==> config.mk <==
export PLATFORM = ihp-sg13g2
export DESIGN_NAME = interrupt_sequencer_flat
export DESIGN_NICKNAME = d
export VERILOG_FILES = /design/src/rtl/interrupt_sequencer_if.sv /design/src/rtl/interrupt_sequencer.sv /design/src/flat_wrapper.sv
export SDC_FILE = /design/constraint.sdc
export NUM_CORES = 1
export LEC_CHECK = 0
export BUFFER_PORTS_ARGS = -buffer_cell sg13g2_buf_4
export CELL_PAD_IN_SITES_DETAIL_PLACEMENT = 1
export CELL_PAD_IN_SITES_GLOBAL_PLACEMENT = 2
export CORE_ASPECT_RATIO = 1.2
export CORE_MARGIN = 20
export CORE_UTILIZATION = 30
export CTS_BUF_LIST = sg13g2_buf_2 sg13g2_buf_4 sg13g2_buf_8
export CTS_CLUSTER_SIZE = 7
export DETAILED_ROUTE_END_ITERATION = 10
export PLACE_DENSITY = 0.95
export RECOVER_POWER = 100
export SLEW_MARGIN = 10
export SYNTH_ARGS = -nofsm -noshare
export SYNTH_HDL_FRONTEND = slang
export SYNTH_SLANG_ARGS = --single-unit
==> constraint.sdc <==
create_clock -name clk -period 1.7 [get_ports clk]
set_clock_uncertainty 0.15 [all_clocks]
set_input_delay 0.085 -clock clk [delete_from_list [all_inputs] [get_ports clk]]
set_output_delay 0.085 -clock clk [all_outputs]
set_load 0.02 [all_outputs]
==> src/rtl/interrupt_sequencer_if.sv <==
// Memory-side bus of the interrupt sequencer: address, write data, read data and direction.
interface interrupt_sequencer_if #(
    parameter int REG_WIDTH  = 8,
    parameter int ADDR_WIDTH = 16
);
    logic [ADDR_WIDTH-1:0] addr;
    logic [REG_WIDTH-1:0]  dout;
    logic [REG_WIDTH-1:0]  din;
    logic                  rw_n;

    modport master (output addr, output dout, output rw_n, input din);
    modport slave  (input addr, input dout, input rw_n, output din);
endinterface

==> src/rtl/interrupt_sequencer.sv <==
// Reset/NMI/IRQ/BRK entry sequencer: pushes PC and status onto page 1,
// fetches the 16-bit vector and hands it to the PC register.
module interrupt_sequencer #(
    parameter int                    REG_WIDTH  = 8,
    parameter int                    ADDR_WIDTH = 16,
    parameter logic [ADDR_WIDTH-1:0] NMI_VEC    = 16'hFFFA,
    parameter logic [ADDR_WIDTH-1:0] RST_VEC    = 16'hFFFC,
    parameter logic [ADDR_WIDTH-1:0] IRQ_VEC    = 16'hFFFE
) (
    input  logic                  clk,
    input  logic                  reset_n,
    input  logic                  irq_n,
    input  logic                  nmi_n,
    input  logic                  brk_req,
    input  logic                  instr_done,
    input  logic                  i_flag,
    input  logic [REG_WIDTH-1:0]  sp,
    input  logic [ADDR_WIDTH-1:0] pc_in,
    input  logic [REG_WIDTH-1:0]  status_in,
    interrupt_sequencer_if.master bus,
    output logic                  busy,
    output logic                  sp_dec,
    output logic                  pc_load,
    output logic [ADDR_WIDTH-1:0] pc_vec,
    output logic                  set_i,
    output logic                  nmi_ack
);

    localparam logic [ADDR_WIDTH-REG_WIDTH-1:0] STACK_PAGE = 1;

    typedef enum logic [3:0] {
        RST_PCH, RST_PCL, RST_P, IDLE, PUSH_PCH, PUSH_PCL, PUSH_P, VEC_LO, VEC_HI, LOAD
    } state_t;

    state_t                state_q, state_d;
    logic [ADDR_WIDTH-1:0] vec_q, vec_d;
    logic [ADDR_WIDTH-1:0] pc_vec_q, pc_vec_d;
    logic                  brk_q, brk_d;
    logic                  nmi_pending_q, nmi_pending_d;
    logic                  nmi_prev_q, nmi_prev_d;

    logic                  nmi_fall;
    logic                  irq_take;
    logic [ADDR_WIDTH-1:0] stack_addr;
    logic [REG_WIDTH-1:0]  pushed_status;

    assign nmi_fall   = nmi_prev_q & ~nmi_n;
    assign irq_take   = ~irq_n & ~i_flag;
    assign stack_addr = {STACK_PAGE, sp};
    assign pc_vec     = pc_vec_q;

    always_ff @(posedge clk or negedge reset_n) begin
        if (!reset_n) begin
            state_q       <= RST_PCH;
            vec_q         <= RST_VEC;
            pc_vec_q      <= '0;
            brk_q         <= 1'b0;
            nmi_pending_q <= 1'b0;
            nmi_prev_q    <= 1'b1;
        end else begin
            state_q       <= state_d;
            vec_q         <= vec_d;
            pc_vec_q      <= pc_vec_d;
            brk_q         <= brk_d;
            nmi_pending_q <= nmi_pending_d;
            nmi_prev_q    <= nmi_prev_d;
        end
    end

    always_comb begin
        state_d       = state_q;
        vec_d         = vec_q;
        pc_vec_d      = pc_vec_q;
        brk_d         = brk_q;
        nmi_prev_d    = nmi_n;
        nmi_pending_d = nmi_pending_q | nmi_fall;
        case (state_q)
            RST_PCH: state_d = RST_PCL;
            RST_PCL: state_d = RST_P;
            RST_P: begin
                vec_d   = RST_VEC;
                state_d = VEC_LO;
            end
            IDLE: begin
                // Priority: latched NMI edge, then BRK, then unmasked IRQ level.
                if (instr_done) begin
                    if (nmi_pending_q) begin
                        vec_d   = NMI_VEC;
                        brk_d   = 1'b0;
                        state_d = PUSH_PCH;
                    end else if (brk_req) begin
                        vec_d   = IRQ_VEC;
                        brk_d   = 1'b1;
                        state_d = PUSH_PCH;
                    end else if (irq_take) begin
                        vec_d   = IRQ_VEC;
                        brk_d   = 1'b0;
                        state_d = PUSH_PCH;
                    end
                end
            end
            PUSH_PCH: state_d = PUSH_PCL;
            PUSH_PCL: state_d = PUSH_P;
            PUSH_P: begin
                // An NMI arriving during the pushes steals the vector fetch.
                if (nmi_pending_q) begin
                    vec_d = NMI_VEC;
                end
                state_d = VEC_LO;
            end
            VEC_LO: begin
                pc_vec_d[REG_WIDTH-1:0] = bus.din;
                if (vec_q == NMI_VEC) begin
                    nmi_pending_d = nmi_fall;
                end
                state_d = VEC_HI;
            end
            VEC_HI: begin
                pc_vec_d[ADDR_WIDTH-1:REG_WIDTH] = bus.din;
                state_d = LOAD;
            end
            LOAD:    state_d = IDLE;
            default: state_d = RST_PCH;
        endcase
    end

    always_comb begin
        pushed_status    = status_in;
        pushed_status[5] = 1'b1;
        pushed_status[4] = brk_q;
        busy     = 1'b0;
        bus.addr = '0;
        bus.dout = '0;
        bus.rw_n = 1'b1;
        sp_dec   = 1'b0;
        pc_load  = 1'b0;
        set_i    = 1'b0;
        nmi_ack  = 1'b0;
        // Outputs follow reset combinationally so an abort is visible immediately.
        if (!reset_n) begin
            busy = 1'b1;
        end else begin
            case (state_q)
                RST_PCH, RST_PCL, RST_P: begin
                    busy     = 1'b1;
                    bus.addr = stack_addr;
                    sp_dec   = 1'b1;
                end
                PUSH_PCH: begin
                    busy     = 1'b1;
                    bus.addr = stack_addr;
                    bus.dout = pc_in[ADDR_WIDTH-1:REG_WIDTH];
                    bus.rw_n = 1'b0;
                    sp_dec   = 1'b1;
                end
                PUSH_PCL: begin
                    busy     = 1'b1;
                    bus.addr = stack_addr;
                    bus.dout = pc_in[REG_WIDTH-1:0];
                    bus.rw_n = 1'b0;
                    sp_dec   = 1'b1;
                end
                PUSH_P: begin
                    busy     = 1'b1;
                    bus.addr = stack_addr;
                    bus.dout = pushed_status;
                    bus.rw_n = 1'b0;
                    sp_dec   = 1'b1;
                end
                VEC_LO: begin
                    busy     = 1'b1;
                    bus.addr = vec_q;
                    nmi_ack  = (vec_q == NMI_VEC);
                end
                VEC_HI: begin
                    busy     = 1'b1;
                    bus.addr = vec_q + ADDR_WIDTH'(1);
                end
                LOAD: begin
                    busy    = 1'b1;
                    pc_load = 1'b1;
                    set_i   = 1'b1;
                end
                default: busy = 1'b0;
            endcase
        end
    end

endmodule

==> src/flat_wrapper.sv <==
// flat-port wrapper written by rule: the top's interface ports become plain ports
module interrupt_sequencer_flat 
#(
    parameter int                    REG_WIDTH  = 8,
    parameter int                    ADDR_WIDTH = 16,
    parameter logic [ADDR_WIDTH-1:0] NMI_VEC    = 16'hFFFA,
    parameter logic [ADDR_WIDTH-1:0] RST_VEC    = 16'hFFFC,
    parameter logic [ADDR_WIDTH-1:0] IRQ_VEC    = 16'hFFFE
)
  (clk, reset_n, irq_n, nmi_n, brk_req, instr_done, i_flag, sp, pc_in, status_in, busy, sp_dec, pc_load, pc_vec, set_i, nmi_ack, bus_addr, bus_dout, bus_rw_n, bus_din);
  interrupt_sequencer_if #(.REG_WIDTH(REG_WIDTH), .ADDR_WIDTH(ADDR_WIDTH)) bus_i ();
  input  logic clk;
  input  logic reset_n;
  input  logic irq_n;
  input  logic nmi_n;
  input  logic brk_req;
  input  logic instr_done;
  input  logic i_flag;
  input  logic [REG_WIDTH-1:0] sp;
  input  logic [ADDR_WIDTH-1:0] pc_in;
  input  logic [REG_WIDTH-1:0] status_in;
  output logic busy;
  output logic sp_dec;
  output logic pc_load;
  output logic [ADDR_WIDTH-1:0] pc_vec;
  output logic set_i;
  output logic nmi_ack;
  output wire logic [$bits(bus_i.addr)-1:0] bus_addr;
  output wire logic [$bits(bus_i.dout)-1:0] bus_dout;
  output wire logic [$bits(bus_i.rw_n)-1:0] bus_rw_n;
  input wire logic [$bits(bus_i.din)-1:0] bus_din;
  assign bus_addr = bus_i.addr;
  assign bus_dout = bus_i.dout;
  assign bus_rw_n = bus_i.rw_n;
  assign bus_i.din = bus_din;
  interrupt_sequencer #(.REG_WIDTH(REG_WIDTH), .ADDR_WIDTH(ADDR_WIDTH), .NMI_VEC(NMI_VEC), .RST_VEC(RST_VEC), .IRQ_VEC(IRQ_VEC)) u_core (.clk(clk), .reset_n(reset_n), .irq_n(irq_n), .nmi_n(nmi_n), .brk_req(brk_req), .instr_done(instr_done), .i_flag(i_flag), .sp(sp), .pc_in(pc_in), .status_in(status_in), .bus(bus_i), .busy(busy), .sp_dec(sp_dec), .pc_load(pc_load), .pc_vec(pc_vec), .set_i(set_i), .nmi_ack(nmi_ack));
endmodule
==> metrics.csv <==
stage,metric,value,unit
power_and_ir_drop,p_per_area,745.6,nW/µm²
detailed_routing,post-route-drc-count,0,
power_and_ir_drop,peakVddDrop,4.457,mV
critical_path,startpoint_type,flip-flop,
timing,rsz0062_at_grt,no,
placement,io_buffer_count,90,
detailed_routing,metal3_length,3355,µm
final_layout,area_growth,49.02,%
grt,antenna_found_initial,0,
detailed_routing,first_pass_iters,4,
timing,setup_violations,0,
floorplan,initial_utilization,0.3121,
floorplan,coreArea,8303,µm²
floorplan,pin_count,93,
yosys,synth-seq-cells,25,
placement,dpl_cell_area,3877,µm²
grt,grt_start_max_net_pins,9,
cts,ctsHoldBuffers,10,
final_layout,drive_above_1_share,0.2577,
final_layout,antenna_cells,0,
cts,clk_latency,0.19,ns
timing,max_clock_freq,0.6321,GHz
status,status,finished clean,
timing,tns,0,ns
floorplan,die_h,141.8,µm
critical_path,critical_path_class,reg2out,
grt,grt_first_pass_wirelength,11380,µm
hold_path,hold_class,in2reg,
detailed_routing,via_per_inst,5.477,
detailed_routing,wl_metal4,84,µm
yosys,synth.avg_cell_area,17.05,µm²
yosys,synth_xor_area_frac,0,
grt,first_global_vias,1539,
final_layout,nNetsFinal,306,
yosys,seq_area_frac_synth,0.4727,
cts,htreeDepth,2,
yosys,syn_inst,152,
yosys,synthMuxAreaShare,0.1716,
critical_path,critPathCaptureType,output pin,
timing,maxSlewViolCount,0,
power_and_ir_drop,finalPower,2.879,mW
yosys,yosysUniqueCellTypes,26,
yosys,syn_area,2591,µm²
detailed_routing,final_antenna_net_count,0,
final_layout,design_area,3861,µm²
cts,cts_buffers,5,
floorplan,rows,26,
grt,groute.layer.metal4.usage,0,
timing,final_hold_viol_count,0,
cts,cts_tree,done,
cts,cts_buffer_depth,2,
cts,ctsResizeCount,0,
floorplan,die_w,124.8,µm
detailed_routing,drt_iter0_drc,42,
detailed_routing,metal2_length,4296,µm
yosys,yosysTopAreaCellShare,0.4727,
timing,period_share,0.9306,
detailed_routing,wl_per_cell,29.75,µm
power_and_ir_drop,p_leak,279.7,nW
detailed_routing,drt-total-wl,7736,µm
yosys,synth_compound_area_frac,0.1239,
placement,hpwl,6362,µm
yosys,synth-simple-area-share,0.1625,
timing,drv_fanout,0,
timing,worst_pin_slew,0.2904,ns
timing,timing.hold.ws,0.03753,ns
final_layout,nFillCells,584,
floorplan,dieArea,17700,µm²
yosys,yosysWarnings,1,
timing,fin_crit,1.582,ns
grt,metal3_usage,0.09093,
yosys,synth_nets,199,
critical_path,r2r_slack,0.40,ns
placement,globalplace.congestion,0.5622,
critical_path,critical_path.max_fanout,8,
grt,grt.metal2_usage,0.1584,
floorplan,tap-cell-count,0,
yosys,synth_comb_area_leader,multiplexers,
timing,slew_headroom,0.8842,
yosys,synth_largest_area_cell,dfrbpq_1,
critical_path,cp_data_arrival_time,1.35,ns
cts,post-cts-setup-buffer-count,0,
cts,cts_num_sinks,25,
grt,overflow,0,
cts,cts_root_buf,buf_4,
grt,grt.busiest_layer,Metal2,
critical_path,crit_required,1.46,ns
grt,grt_usage,0.06000,
yosys,yosys-top-cells-area,"dfrbpq_1 (47%), mux2_1 (13%), nor2_1 (4.5%)",
run,max_cap_viol_count,0,
detailed_routing,via_count,1424,
cts,cts.clk_slew.worst_paths,0.05,ns
## cell families (layout without fill, tap and decap cells)
kind of cell,Yosys count,count (layout)
multiplexers,24,24
flip-flops,25,25
buffers and inverters,24,132
AND/OR/NAND/NOR,48,48
AO/OA/AOI/OAI,31,31
## area by class of cell
type,instances,area [µm²],share of cell area
multi-input cells,103,1187,0.3073
repair buffers,114,1305,0.3379
inverters,10,56.25,0.01457
clock buffers,5,72.58,0.01880
flip-flops and latches,25,1225,0.3172
clock inverters,3,16.33,0.004229
## layout by cell type (no fill, tap or decap), types with 2 or more instances in the layout
| cell | netlist | routed |
|---|---|---|
| buf_4 | 0 | 56 |
| buf_1 | 10 | 50 |
| dfrbpq_1 | 25 | 25 |
| mux2_1 | 19 | 19 |
| nor2_1 | 16 | 16 |
| inv_1 | 9 | 12 |
| dlygate4sd3_1 | 0 | 10 |
| a21oi_1 | 9 | 9 |
| o21ai_1 | 8 | 8 |
| a22oi_1 | 7 | 7 |
| nand3_1 | 6 | 6 |
| a21o_1 | 6 | 6 |
| nand2_1 | 5 | 5 |
| mux2_2 | 5 | 5 |
| nand2b_1 | 4 | 4 |
| nor3_1 | 4 | 4 |
| or2_1 | 3 | 3 |
| nor2b_1 | 2 | 2 |
| nor3_2 | 2 | 2 |
| nor4_1 | 2 | 2 |
| dlygate4sd2_1 | 0 | 2 |
## metal layers
layer,part of all wire,vias up
Metal3,0.43,19
Metal1,-,760
Metal2,0.56,645
Metal5,0,-
Metal4,0.011,0
## worst paths after layout
check / startpoint / cells after the start / endpoint
worst max-delay path: u_core.state_q[1] / 6 / bus_addr[13]
worst min-delay path: instr_done / 5 / u_core.state_q[2]
worst max register to register: u_core.state_q[0] / 4 / u_core.pc_vec[9]
worst min register to register: u_core.nmi_prev_q / 2 / u_core.nmi_pending_q
max in group asynchronous: reset_n / 3 / u_core.pc_vec[0]
min in group asynchronous: reset_n / 2 / u_core.state_q[0]
## sequential cells by signal, indices dropped and copies added, names as in the netlist
| name | cells |
|---|---|
| u_core.brk_q | 1 |
| u_core.nmi_pending_q | 1 |
| u_core.nmi_prev_q | 1 |
| u_core.pc_vec | 16 |
| u_core.state_q | 4 |
| u_core.vec_q | 2 |
## stage by stage
stage	util	setup WS [ns]	std cells
after floorplan	-	0.4732	152
after global placement	0.4670	0.3933	242
after detailed placement	0.4670	0.3568	242
after CTS	0.4974	0.1137	260
after global routing	0.4650	0.01451	260
final	0.4650	0.1179	260
## worst max-delay path, stage by stage, from the launching register on
cell and delay (ns):
dfrbpq_1 0.26, or2_2 0.19, nor3_2 0.09, o21ai_1 0.17
inv_2 0.11, buf_1 0.18, buf_4 0.15
## cell usage after synthesis, drive strengths merged
cell type	n
nor2b	2
nor3	6
mux2	24
nand2b	4
nor4	2
a22oi	7
nor2	16
nand4	1
dfrbpq	25
nand3	6
inv	10
o21ai	8
a221oi	1
a21o	6
buf	14
nand2	6
a21oi	9
and2	1
or2	4
## where the power goes
group	switching, mW	internal (mW)
Sequential	0.127	1.17
Combinational	0.757	0.587
Clock	0.128	0.114
Total	1.01	1.87
Note: power is estimated with default switching activity, not from simulation.
